==> config.mk <==
export PLATFORM = asap7
export DESIGN_NAME = mac_result_drain
export DESIGN_NICKNAME = d
export VERILOG_FILES = /design/src/rtl/mac_pkg.sv /design/src/rtl/mac_snap_reg.sv /design/src/rtl/mac_result_drain.sv
export SDC_FILE = /design/constraint.sdc
export NUM_CORES = 1
export LEC_CHECK = 0
export ABC_AREA = 0
export BUFFER_PORTS_ARGS = -buffer_cell BUFx2_ASAP7_75t_R
export CAP_MARGIN = 20
export CORE_MARGIN = 2.5
export CORE_UTILIZATION = 52
export CORNER = TC
export DETAILED_ROUTE_END_ITERATION = 10
export PLACE_DENSITY_LB_ADDON = 0.25
export SYNTH_ARGS = -nofsm -noshare
export SYNTH_HDL_FRONTEND = slang
export SYNTH_SLANG_ARGS = --single-unit
==> constraint.sdc <==
# times in ps, capacitances in fF
create_clock -name clk -period 310 [get_ports clk]
set_clock_uncertainty 10 [all_clocks]
set_input_delay 31 -clock clk [delete_from_list [all_inputs] [get_ports clk]]
set_output_delay 31 -clock clk [all_outputs]
set_load 2 [all_outputs]
==> src/rtl/mac_pkg.sv <==
// mac_pkg: shared constants and types for the MAC array result path.
//   MAC_LANES / MAC_DW / MAC_IDXW : lane count, accumulator width, lane index width
//   drain_state_t                 : result-drain FSM encoding
package mac_pkg;

  localparam int MAC_LANES = 8;
  localparam int MAC_DW    = 16;
  localparam int MAC_IDXW  = 3;

  typedef enum logic {
    DRAIN_IDLE = 1'b0,
    DRAIN_SEND = 1'b1
  } drain_state_t;

endpackage

==> src/rtl/mac_snap_reg.sv <==
// mac_snap_reg: LANES x DW parallel-load register bank with a lane-select read port.
// Ports:
//   clk, rst : clock, synchronous active-high reset (clears the bank)
//   load     : capture d into every lane on this edge
//   d        : all lanes, lane 0 in the low DW bits
//   sel      : lane index for the read port
//   q_sel    : contents of lane sel
//   q_all    : whole bank (used when one bank is copied into another)
module mac_snap_reg
  import mac_pkg::*;
#(
  parameter int LANES = MAC_LANES,
  parameter int DW    = MAC_DW,
  parameter int IDXW  = MAC_IDXW
) (
  input  logic                       clk,
  input  logic                       rst,
  input  logic                       load,
  input  logic [LANES-1:0][DW-1:0]   d,
  input  logic [IDXW-1:0]            sel,
  output logic [DW-1:0]              q_sel,
  output logic [LANES-1:0][DW-1:0]   q_all
);

  logic [LANES-1:0][DW-1:0] bank;

  always_ff @(posedge clk) begin
    if (rst) begin
      bank <= '0;
    end else if (load) begin
      bank <= d;
    end
  end

  assign q_sel = bank[sel];
  assign q_all = bank;

endmodule

==> src/rtl/mac_result_drain.sv <==
// mac_result_drain: snapshots the eight accumulator outputs of mac_array_8x8 on a
// capture pulse and streams them out one lane per beat over valid/ready.
// Ports:
//   clk, rst              : clock, synchronous active-high reset
//   mac_out0..mac_out7    : accumulator outputs (unsigned, passed through unmodified)
//   capture               : single-cycle snapshot request
//   out_valid/out_ready   : beat handshake
//   out_data, out_lane    : lane value and its index
//   out_last              : high on the lane-7 beat
//   busy                  : snapshot draining
//   drop_cnt              : saturating count of ignored captures
// Build option: define MAC_DRAIN_PENDING_EN to add a one-deep pending snapshot
// buffer that absorbs a capture arriving mid-drain instead of dropping it.
module mac_result_drain
  import mac_pkg::*;
#(
  parameter int LANES = MAC_LANES,
  parameter int DW    = MAC_DW,
  parameter int IDXW  = MAC_IDXW,
  parameter int CNTW  = 8
) (
  input  logic            clk,
  input  logic            rst,
  input  logic [DW-1:0]   mac_out0,
  input  logic [DW-1:0]   mac_out1,
  input  logic [DW-1:0]   mac_out2,
  input  logic [DW-1:0]   mac_out3,
  input  logic [DW-1:0]   mac_out4,
  input  logic [DW-1:0]   mac_out5,
  input  logic [DW-1:0]   mac_out6,
  input  logic [DW-1:0]   mac_out7,
  input  logic            capture,
  output logic            out_valid,
  input  logic            out_ready,
  output logic [DW-1:0]   out_data,
  output logic [IDXW-1:0] out_lane,
  output logic            out_last,
  output logic            busy,
  output logic [CNTW-1:0] drop_cnt
);

  function automatic logic [CNTW-1:0] sat_inc(input logic [CNTW-1:0] v);
    return (v == {CNTW{1'b1}}) ? v : v + CNTW'(1);
  endfunction

  drain_state_t             state;
  logic [IDXW-1:0]          idx;
  logic [LANES-1:0][DW-1:0] mac_bank;
  logic [LANES-1:0][DW-1:0] act_d;
  logic [DW-1:0]            act_lane;
  logic [LANES-1:0][DW-1:0] act_all_unused;

  logic xfer, last_xfer;
  logic act_load, act_from_pend, pend_load, drop_inc;

  assign mac_bank = {mac_out7, mac_out6, mac_out5, mac_out4,
                     mac_out3, mac_out2, mac_out1, mac_out0};

  assign xfer      = (state == DRAIN_SEND) && out_ready;
  assign last_xfer = xfer && (idx == IDXW'(LANES - 1));

`ifdef MAC_DRAIN_PENDING_EN
  logic                     pend_valid;
  logic [LANES-1:0][DW-1:0] pend_all;
  logic [DW-1:0]            pend_lane_unused;

  mac_snap_reg #(.LANES(LANES), .DW(DW), .IDXW(IDXW)) u_pend (
    .clk   (clk),
    .rst   (rst),
    .load  (pend_load),
    .d     (mac_bank),
    .sel   ('0),
    .q_sel (pend_lane_unused),
    .q_all (pend_all)
  );

  assign act_d = act_from_pend ? pend_all : mac_bank;
`else
  assign act_d = mac_bank;
`endif

  mac_snap_reg #(.LANES(LANES), .DW(DW), .IDXW(IDXW)) u_act (
    .clk   (clk),
    .rst   (rst),
    .load  (act_load),
    .d     (act_d),
    .sel   (idx),
    .q_sel (act_lane),
    .q_all (act_all_unused)
  );

  // A new snapshot may enter the active bank when idle or on the final beat's
  // transfer, so back-to-back drains run without a bubble.
  always_comb begin
    act_load      = 1'b0;
    act_from_pend = 1'b0;
    pend_load     = 1'b0;
    drop_inc      = 1'b0;
    if (state == DRAIN_IDLE) begin
      act_load = capture;
    end else if (last_xfer) begin
`ifdef MAC_DRAIN_PENDING_EN
      if (pend_valid) begin
        act_load      = 1'b1;
        act_from_pend = 1'b1;
        pend_load     = capture;  // refills the slot being vacated this edge
      end else begin
        act_load = capture;
      end
`else
      act_load = capture;
`endif
    end else if (capture) begin
`ifdef MAC_DRAIN_PENDING_EN
      if (!pend_valid) pend_load = 1'b1;
      else             drop_inc  = 1'b1;
`else
      drop_inc = 1'b1;
`endif
    end
  end

  always_ff @(posedge clk) begin
    if (rst) begin
      state    <= DRAIN_IDLE;
      idx      <= '0;
      drop_cnt <= '0;
    end else begin
      if (act_load) begin
        state <= DRAIN_SEND;
        idx   <= '0;
      end else if (last_xfer) begin
        state <= DRAIN_IDLE;
        idx   <= '0;
      end else if (xfer) begin
        idx <= idx + IDXW'(1);
      end
      if (drop_inc) drop_cnt <= sat_inc(drop_cnt);
    end
  end

`ifdef MAC_DRAIN_PENDING_EN
  always_ff @(posedge clk) begin
    if (rst) begin
      pend_valid <= 1'b0;
    end else if (pend_load) begin
      pend_valid <= 1'b1;
    end else if (act_from_pend) begin
      pend_valid <= 1'b0;
    end
  end
`endif

  // Outputs decode from state/idx/snapshot registers only; data is zeroed when idle.
  assign busy      = (state == DRAIN_SEND);
  assign out_valid = busy;
  assign out_lane  = idx;
  assign out_last  = busy && (idx == IDXW'(LANES - 1));
  assign out_data  = busy ? act_lane : '0;

endmodule

==> out/qor.yml, run 1 <==
worstPathRequired_ps: 269
rr_worst_depth: 7
drc: 0
drt_pass1_iterations: 4
yosys.area.top_type_share_pct: 39.35
finalMaxSlewViolations: 0
grt.total_usage_pct: 9.626
start_util_pct: 53.66
crit_path_end_kind: "output port"
drive_gt1_share_pct: 57.21
antenna_cells: 0
leakage_nw: 134.2
critPathArrivalTime_ps: 334
rsz0062_at_grt: "true"
ant_nets: 0
yosysWarnings: 1
cp-start-kind: "register"
grt_max_degree: 77
yosys-top-cells-area: "DFFHQNx1 39%, OA211x2 22%, AO21x1 11%"
slew-limit-headroom_pct: 64.72
cts.sinks: 140
clk_path_buf_depth: 2
clk_pin_slew_ps: 15
fillers: 908
layout_setup_ws_ps: -64.71
min_path_type: "in2reg"
dp_cells: 1048
cts_root_buf: "BUFx4"
rrSetupSlack_ps: -25
mostFrequentLayoutCell: "BUFx2"
drt_iter0_markers: 346
gp_congestion: 0.5657
ys_ff_latch: 140
worstPathMaxFanout: 12
irDropWorstVdd_mv: 4.233
seq_area_frac_synth_pct: 39.35
final_cells: 1399
violations: "negative setup slack"
vias: 9919
dieWidth_um: 19.12
grt_pass1_vias: 8495
worst-slew-pin-transition_ps: 112.9
fin_nets: 1419
fp.dieArea_um2: 365.7
place_area_um2: 112.9
wl_per_cell_um: 2.266
wirelength_mm: 3.170
numCtsBuffers: 17
grt_pass1_wl_mm: 4.504
max-cap-violations: 0
worstSkewPairLatency_ps: 84
hpwlAfterDp_mm: 1.941
fmax_mhz: 2669
yosys.area.top_type: "DFFHQNx1"
syn_to_final_growth_pct: 38.86
yosysUniqueCellTypes: 25
std_cell_rows: 51
syn_area_um2: 103.7
cts_tree: "done"
period_share_pct: 120.9
synth_cells: 850
hp-start: "mac_out2[1]"
syn-mean-instance-area_um2: 0.1220
status: "complete, but fails checks"
hold_path_end: "u_act.q_all[33]$_SDFFE_PP0P_"
critPathKind: "reg2out"
port_buffers: 161
die_h_um: 19.12
viasPerCell: 7.090
hold_ws_ps: 3.442
r2r-start: "out_lane[0]$_SDFFE_PP0P_"
io_pins: 162
overflow: 0
mostFrequentLayoutCells: "472 x BUFx2, 196 x OA211x2, 142 x INVx1"
setup_viol: 134
syn_nets: 982
core_um2: 193.3
min_period_ps: 374.7
hold_viol: 0
finalInstanceArea_um2: 144.1
power.density_nw_per_um2: 10380
total_power_mw: 1.495
htreeDepth: 4
r2r-end: "u_act.q_all[111]$_SDFFE_PP0P_"
whs_path_depth: 4
-- per-stage QoR --
step                setup slack (ps)  util [%]  setup TNS [ps]
global route                  -75.03     74.51           -3475
detailed placement             1.050     58.39               0
global placement               1.985     58.39               0
floorplan                      48.54         -               0
CTS                           -61.86     70.30           -1148
finish                        -64.71     74.51           -2735
-- worst max-delay path: stages, from the launching register on --
cell and delay (ps):
DFFHQNx3 67, BUFx12f 25, BUFx8 32, NAND2x1 10, OA211x2 38, OR3x1 30
AND3x1 19, BUFx2 23
-- final cells by class --
type / instances / area [um^2] / share of cell area, %
Timing Repair Buffer: 503 / 39.70 / 27.56
Sequential cell: 140 / 40.85 / 28.36
Clock buffer: 26 / 5.190 / 3.603
Tap cell: 102 / 2.974 / 2.065
Clock inverter: 3 / 0.2187 / 0.1518
Multi-Input combinational cell: 481 / 48.78 / 33.87
Inverter: 144 / 6.328 / 4.393
-- sequential cells by signal, summed over array words and instances, names as in the netlist --
name and flops:
out_lane 3, drop_cnt 8, u_act.q_all 128, busy 1
-- synth_stat cells, drive strengths merged --
cell type	number
OR3	39
AND3	18
NAND2	65
BUF	85
OR4	3
OAI21	2
AO21	135
AOI211	1
NOR2	5
NOR3	1
AND4	1
AND2	3
OA211	196
OR2	2
DFFHQN	140
OR5	2
AND5	4
AO211	1
INV	144
XNOR2	1
AOI21	2
-- cell families after synthesis --
| kind of cell | synth area share (%) |
|---|---|
| AOI/OAI and AO/OA | 34.28 |
| buffers and inverters | 13.73 |
| and+or+nand+nor | 12.48 |
| DFF | 39.35 |
| xor gates and xnor gates | 0.1546 |
-- worst max-delay path by stage --
stage | startpoint | end | slack (ps)
floorplan | out_lane[0]$_SDFFE_PP0P_ | out_data[10] | 49
global placement | out_lane[0]$_SDFFE_PP0P_ | u_act.q_all[90]$_SDFFE_PP0P_ | 2
detailed placement | out_lane[0]$_SDFFE_PP0P_ | u_act.q_all[40]$_SDFFE_PP0P_ | 1
CTS | out_lane[0]$_SDFFE_PP0P_ | out_data[11] | -62
global route | out_lane[0]$_SDFFE_PP0P_ | out_data[10] | -75
finish | out_lane[0]$_SDFFE_PP0P_ | out_data[1] | -65
-- what timing repair did --
item                                   4_1_cts  5_1_grt
endpoints found under the hold margin      137       71
gates cloned                                 4        2
hold buffers                               217       95
resized for setup                           20       18
setup endpoints to repair                   17      145
pin swaps                                    0        3
setup buffers                                3        2
-- routing by layer --
metal | share of wire [%] | routed length (um) | track usage, %
M2 | 35 | 1095 | 21.06
M3 | 47 | 1486 | 18.22
M4 | 14 | 428 | 4.096
M5 | 5.0 | 159 | 3.700
M6 | 0 | 0 | 0
M7 | 0 | 0 | 0
-- power breakdown --
group / internal (mW) / switching [mW] / leakage (nW)
combinational: 0.198 / 0.135 / 94.5
clock: 0.348 / 0.208 / 7.96
sequential: 0.585 / 0.0213 / 31.7
total: 1.13 / 0.365 / 134
Note: power is estimated with default switching activity, not from simulation.
==> run 2, diff against run 1 <==
CTS_BUF_LIST = BUFx8_ASAP7_75t_R   (was not set)
==> out/qor.yml, run 2 (synthesized netlist as in run 1, its figures left out) <==
max_stage_delay_ps: 70  # +3 ps
rr_worst_depth: 8  # +1
mostFrequentLayoutCells: "284 x BUFx2, 196 x OA211x2, 146 x INVx1"
gp_congestion: 0.5657  # unchanged
hpwlAfterDp_mm: 1.941  # unchanged
mostFrequentLayoutCell: "BUFx2"
cts_tree: "done"
dp_cells: 1048  # unchanged
dieWidth_um: 19.12  # unchanged
rrSetupSlack_ps: -22  # +2 ps
worst-slew-pin-transition_ps: 132.1  # +19.24 ps
cts.sinks: 140  # unchanged
drt_iter0_markers: 358  # +3.5%
drive_gt1_share_pct: 50.04  # -7.2 points
status: "complete, but fails checks"
fin_nets: 1241  # -13%
violations: "negative setup slack"
ant_nets: 0  # unchanged
worstPathRequired_ps: 269  # about the same
leakage_nw: 120.4  # -10%
antenna_cells: 0  # unchanged
numCtsBuffers: 17  # unchanged
crit_chain: "BUFx6f > BUFx16f > NAND2x1 > OA211x2 > OR3x1 > AND3x1 > BUFx3"
final_cells: 1221  # -13%
grt.total_usage_pct: 9.295  # -0.33 points
fmax_mhz: 2799  # +4.9%
worstPathMaxFanout: 7  # -5
fp.dieArea_um2: 365.7  # unchanged
core_um2: 193.3  # unchanged
clk_path_buf_depth: 2  # unchanged
drt_pass1_iterations: 4  # unchanged
power.density_nw_per_um2: 10040  # -3.3%
r2r-start: "out_lane[0]$_SDFFE_PP0P_"
overflow: 0  # unchanged
r2r-end: "u_act.q_all[70]$_SDFFE_PP0P_"
largest_reg_flops: 128  # unchanged
grt_max_degree: 77  # unchanged
slowest_stage: "DFFHQNx3"
start_util_pct: 53.66  # unchanged
setup.worst_path.end: "out_data[10]"
setup_viol: 122  # -9.0%
viasPerCell: 7.305  # +3.0%
drt-m2-wl_mm: 1.043  # -4.7%
die_h_um: 19.12  # unchanged
cts_root_buf: "BUFx8"
post-route-util_pct: 67.16  # -7.4 points
hold_viol: 0  # unchanged
wl_per_cell_um: 2.393  # +5.6%
crit_path_end_kind: "output port"
critPathKind: "reg2out"
wirelength_mm: 2.922  # -7.8%
period_share_pct: 115.2  # -5.6 points
grt_pass1_vias: 7952  # -6.4%
multi_input_area_um2: 48.78  # unchanged
cp-start-kind: "register"
htreeDepth: 4  # unchanged
finalMaxSlewViolations: 0  # unchanged
clk_pin_slew_ps: 17  # +2 ps
rsz0062_at_grt: "true"
std_cell_rows: 51  # unchanged
port_buffers: 161  # unchanged
irDropWorstVdd_mv: 3.661  # -14%
vias: 8919  # -10%
wl_m3_mm: 1.322  # -11%
wl_m4_um: 404  # -5.6%
syn_to_final_growth_pct: 25.16
layout_setup_ws_ps: -47.22  # +17.49 ps
startpoint: "out_lane[0]$_SDFFE_PP0P_"
io_pins: 162  # unchanged
grt_pass1_wl_mm: 4.345  # -3.5%
drc: 0  # unchanged
min_path_type: "in2reg"
critPathArrivalTime_ps: 316  # -17 ps
fillers: 1017  # +12%
max-cap-violations: 0  # unchanged
total_power_mw: 1.303  # -13%
slew-limit-headroom_pct: 58.70  # -6.0 points
worstSkewPairLatency_ps: 66  # -17 ps
seqCellArea_um2: 40.85  # unchanged
min_period_ps: 357.2  # -17.49 ps
run 2: cell count changes in the layout (fill, tap and decap cells not counted), sizes merged:
cell  before  now
INV      147  155
BUF      529  343
run 2: final cells by class:
cell class	instances	share of cell area, %
Clock buffer	18	2.426
Clock inverter	11	0.5390
Sequential cell	140	31.47
Inverter	144	4.862
Timing Repair Buffer	325	20.84
Multi-Input combinational cell	481	37.57
Tap cell	102	2.291
run 2: power breakdown:
group	internal (mW)	total [mW]	switching [mW]
clock	0.206	0.405	0.199
combinational	0.170	0.293	0.123
sequential	0.584	0.605	0.0211
run 2: critical path: cells and delay by family, from the launching register on:
kind	cells	cell delay [ps]
AND/OR/NAND/NOR	3	67
flip-flops	1	70
AO/OA/AOI/OAI	1	37
buffers and inverters	3	71
run 2: layer usage:
metal  GRT usage [%]  up-vias  part of all wire, %
M7                 0        -                    0
M6                 0        0                    0
M5             3.241        0                  5.2
M4             4.341       97                   14
M3             17.20      691                   45
M2             20.75     4666                   36
M1                 -     3465                    -
run 2: what timing repair did:
item / in CTS / in global routing
setup buffers: 3 / 2
cloned: 4 / 4
hold endpoints to repair: 132 / 0
gates resized for setup: 20 / 24
pin swaps: 0 / 6
endpoints found under the setup margin: 16 / 145
hold buffers: 132 / 0
run 2: how the worst min path moves through the flow:
stage	start	endpoint	slack, ps	cells past startpoint
6_report	mac_out2[5]	u_act.q_all[37]$_SDFFE_PP0P_	2	3
5_1_grt	mac_out4[12]	u_act.q_all[76]$_SDFFE_PP0P_	0.6	3
4_1_cts	mac_out3[7]	u_act.q_all[55]$_SDFFE_PP0P_	2	3
3_5_place_dp	drop_cnt[7]$_SDFFE_PP0P_	drop_cnt[7]$_SDFFE_PP0P_	51	1
3_3_place_gp	drop_cnt[7]$_SDFFE_PP0P_	drop_cnt[7]$_SDFFE_PP0P_	50	1
2_1_floorplan	capture	busy$_SDFFE_PP0P_	32	2
run 2: metrics by stage:
| stage | TNS, ps | hold slack [ps] | worst slack, ps | cell area [um^2] |
|---|---|---|---|---|
| 2_1_floorplan | 0 | 32.20 | 48.54 | 103.7 |
| 3_3_place_gp | 0 | 49.73 | 1.985 | 112.9 |
| 3_5_place_dp | 0 | 50.75 | 1.050 | 112.9 |
| 4_1_cts | -741.5 | 1.838 | -41.77 | 128.2 |
| 5_1_grt | -2839 | 0.5716 | -53.59 | 129.8 |
| 6_report | -2136 | 2.235 | -47.22 | 129.8 |
==> run 3, diff against run 2 <==
clock period = 334 ps   (was 310 ps; I/O delays follow)
==> out/qor.yml, run 3 (synthesized netlist as in run 1, its figures left out) <==
status: "complete, but fails checks"
violations: "negative setup slack"
max_stage_delay_ps: 77  # +6 ps
drive_gt1_share_pct: 50.31  # +0.27 points
port_buffers: 161  # unchanged
hp-start: "rst"
dp_cells: 1046  # -0.19%
min_period_ps: 352.8
fin_nets: 1240  # -0.081%
drt_pass1_iterations: 4  # unchanged
fmax_mhz: 2834
r2r-end: "u_act.q_all[79]$_SDFFE_PP0P_"
largest_reg_flops: 128  # unchanged
grt_pass1_wl_mm: 4.402  # +1.3%
rrSetupSlack_ps: -15  # +8 ps
overflow: 0  # unchanged
antenna_cells: 0  # unchanged
critPathArrivalTime_ps: 309  # -7 ps
crit_path_end_kind: "output port"
vias: 9028  # +1.2%
final_cells: 1223  # +0.16%
rr_worst_depth: 7  # -1
critPathTopFamily: "flip-flops"
gp_congestion: 0.5932  # +4.9%
core_um2: 193.3  # unchanged
cp_common_cell: "BUFx12f"
drt-m2-wl_mm: 1.077  # +3.3%
seqCellArea_um2: 40.85  # unchanged
ant_nets: 0  # unchanged
grt.total_usage_pct: 9.437  # +0.14 points
viasPerCell: 7.382  # +1.1%
min_path_type: "in2reg"
wl_per_cell_um: 2.464  # +2.9%
power.density_nw_per_um2: 9625  # -4.1%
drc: 0  # unchanged
whs_path_depth: 3  # unchanged
worstSkewPairLatency_ps: 63  # -4 ps
grt_pass1_vias: 8103  # +1.9%
io_pins: 162  # unchanged
slew-limit-headroom_pct: 55.43  # -3.3 points
leakage_nw: 120.7  # +0.30%
clk_path_buf_depth: 2  # unchanged
hpwlAfterDp_mm: 2.029  # +4.5%
hold_path_end: "drop_cnt[7]$_SDFFE_PP0P_"
place_area_um2: 112.8  # -0.10%
numCtsBuffers: 17  # unchanged
rsz0062_at_grt: "true"
wl_m4_um: 408  # +0.99%
dieWidth_um: 19.12  # unchanged
slowest_stage: "DFFHQNx3"
setup_viol: 74  # -39%
worst-slew-pin-transition_ps: 142.6  # +10.48 ps
multi_input_area_um2: 48.73  # -0.12%
start_util_pct: 53.66  # unchanged
wirelength_mm: 3.013  # +3.1%
hold_viol: 0  # unchanged
mostFrequentLayoutCell: "BUFx2"
finalMaxSlewViolations: 0  # unchanged
std_cell_rows: 51  # unchanged
layout_setup_ws_ps: -18.80  # +28.42 ps
fillers: 1045  # +2.8%
irDropWorstVdd_mv: 3.580  # -2.2%
cp-start-kind: "register"
r2r-start: "out_lane[0]$_SDFFE_PP0P_"
wl_m3_mm: 1.362  # +3.0%
cts_root_buf: "BUFx8"
syn_to_final_growth_pct: 25.27  # about the same
worst-path-buf-inv: 3  # unchanged
finalInstanceArea_um2: 130.0  # about the same
period_share_pct: 105.6
mostFrequentLayoutCells: "282 x BUFx2, 196 x OA211x2, 143 x INVx1"
crit_chain: "BUFx12f > BUFx12f > OA211x2 > OR3x1 > AND3x1 > BUFx2"
max-cap-violations: 0  # unchanged
cts_tree: "done"
grt_max_degree: 101  # +31%
htreeDepth: 4  # unchanged
die_h_um: 19.12  # unchanged
worstPathMaxFanout: 24  # +17
fp.dieArea_um2: 365.7  # unchanged
cts.sinks: 140  # unchanged
total_power_mw: 1.251  # -4.0%
hold_ws_ps: 3.005  # +0.7704 ps
clk_pin_slew_ps: 17  # about the same
drt_iter0_markers: 337  # -5.9%
worstPathRequired_ps: 291  # +22 ps
critPathKind: "reg2out"
[run 3: cell count changes in the layout (fill, tap and decap cells not counted), moves of 2 or more]
| cell | change |
|---|---|
| INVx1 | -3 |
| INVx6 | +4 |
| BUFx2 | -2 |
| BUFx3 | +2 |
[run 3: power breakdown]
group	switching (mW)	total [mW]	leakage (nW)	internal, mW
clock	0.207	0.418	5.87	0.211
combinational	0.115	0.271	83.1	0.155
sequential	0.0205	0.561	31.7	0.541
[run 3: stage by stage]
step	setup TNS [ps]	utilization, %	setup WS, ps
2_1_floorplan	0	-	70.14
3_3_place_gp	0	58.33	34.13
3_5_place_dp	0	58.33	32.21
4_1_cts	-258.4	66.61	-18.58
5_1_grt	-833.2	67.22	-28.66
6_report	-764.4	67.22	-18.80
[run 3: area by class of cell]
class | instances | share of cell area, %
Multi-Input combinational cell | 481 | 37.50
Sequential cell | 140 | 31.44
Timing Repair Buffer | 324 | 20.48
Inverter | 144 | 4.869
Clock buffer | 19 | 2.558
Tap cell | 102 | 2.289
Clock inverter | 13 | 0.8751
[run 3: worst reg2reg max path, stage by stage (launching register included)]
cell and delay (ps):
DFFHQNx3 77, BUFx6f 32, BUFx3 25, NOR3x2 16
AO21x2 38, BUFx12f 35, AO21x1 78, OA211x2 26
[run 3: what timing repair did]
| item | CTS | global route |
|---|---|---|
| hold buffers | 129 | 1 |
| pin swaps | 0 | 4 |
| setup buffers | 6 | 0 |
| cloned | 5 | 4 |
| endpoints found under the setup margin | 16 | 57 |
| endpoints found under the hold margin | 131 | 1 |
| resized for setup | 19 | 18 |
[run 3: worst max-delay path by stage]
stage | start | to | slack (ps) | cells after the start
after floorplan | out_lane[0]$_SDFFE_PP0P_ | out_data[10] | 70 | 7
after global placement | out_lane[0]$_SDFFE_PP0P_ | out_data[4] | 34 | 6
after detailed placement | out_lane[0]$_SDFFE_PP0P_ | out_data[2] | 32 | 6
after CTS | out_lane[0]$_SDFFE_PP0P_ | out_data[2] | -19 | 6
after global routing | out_lane[0]$_SDFFE_PP0P_ | out_data[15] | -29 | 7
final | out_lane[0]$_SDFFE_PP0P_ | out_data[4] | -19 | 6
[run 3: routing by layer]
metal	track usage [%]	vias to the layer above	share of wire (%)
M1	-	3466	-
M2	20.82	4724	36
M3	17.83	717	45
M4	4.053	119	14
M5	3.438	2	5.4
M6	0	0	0.033
M7	0	-	0
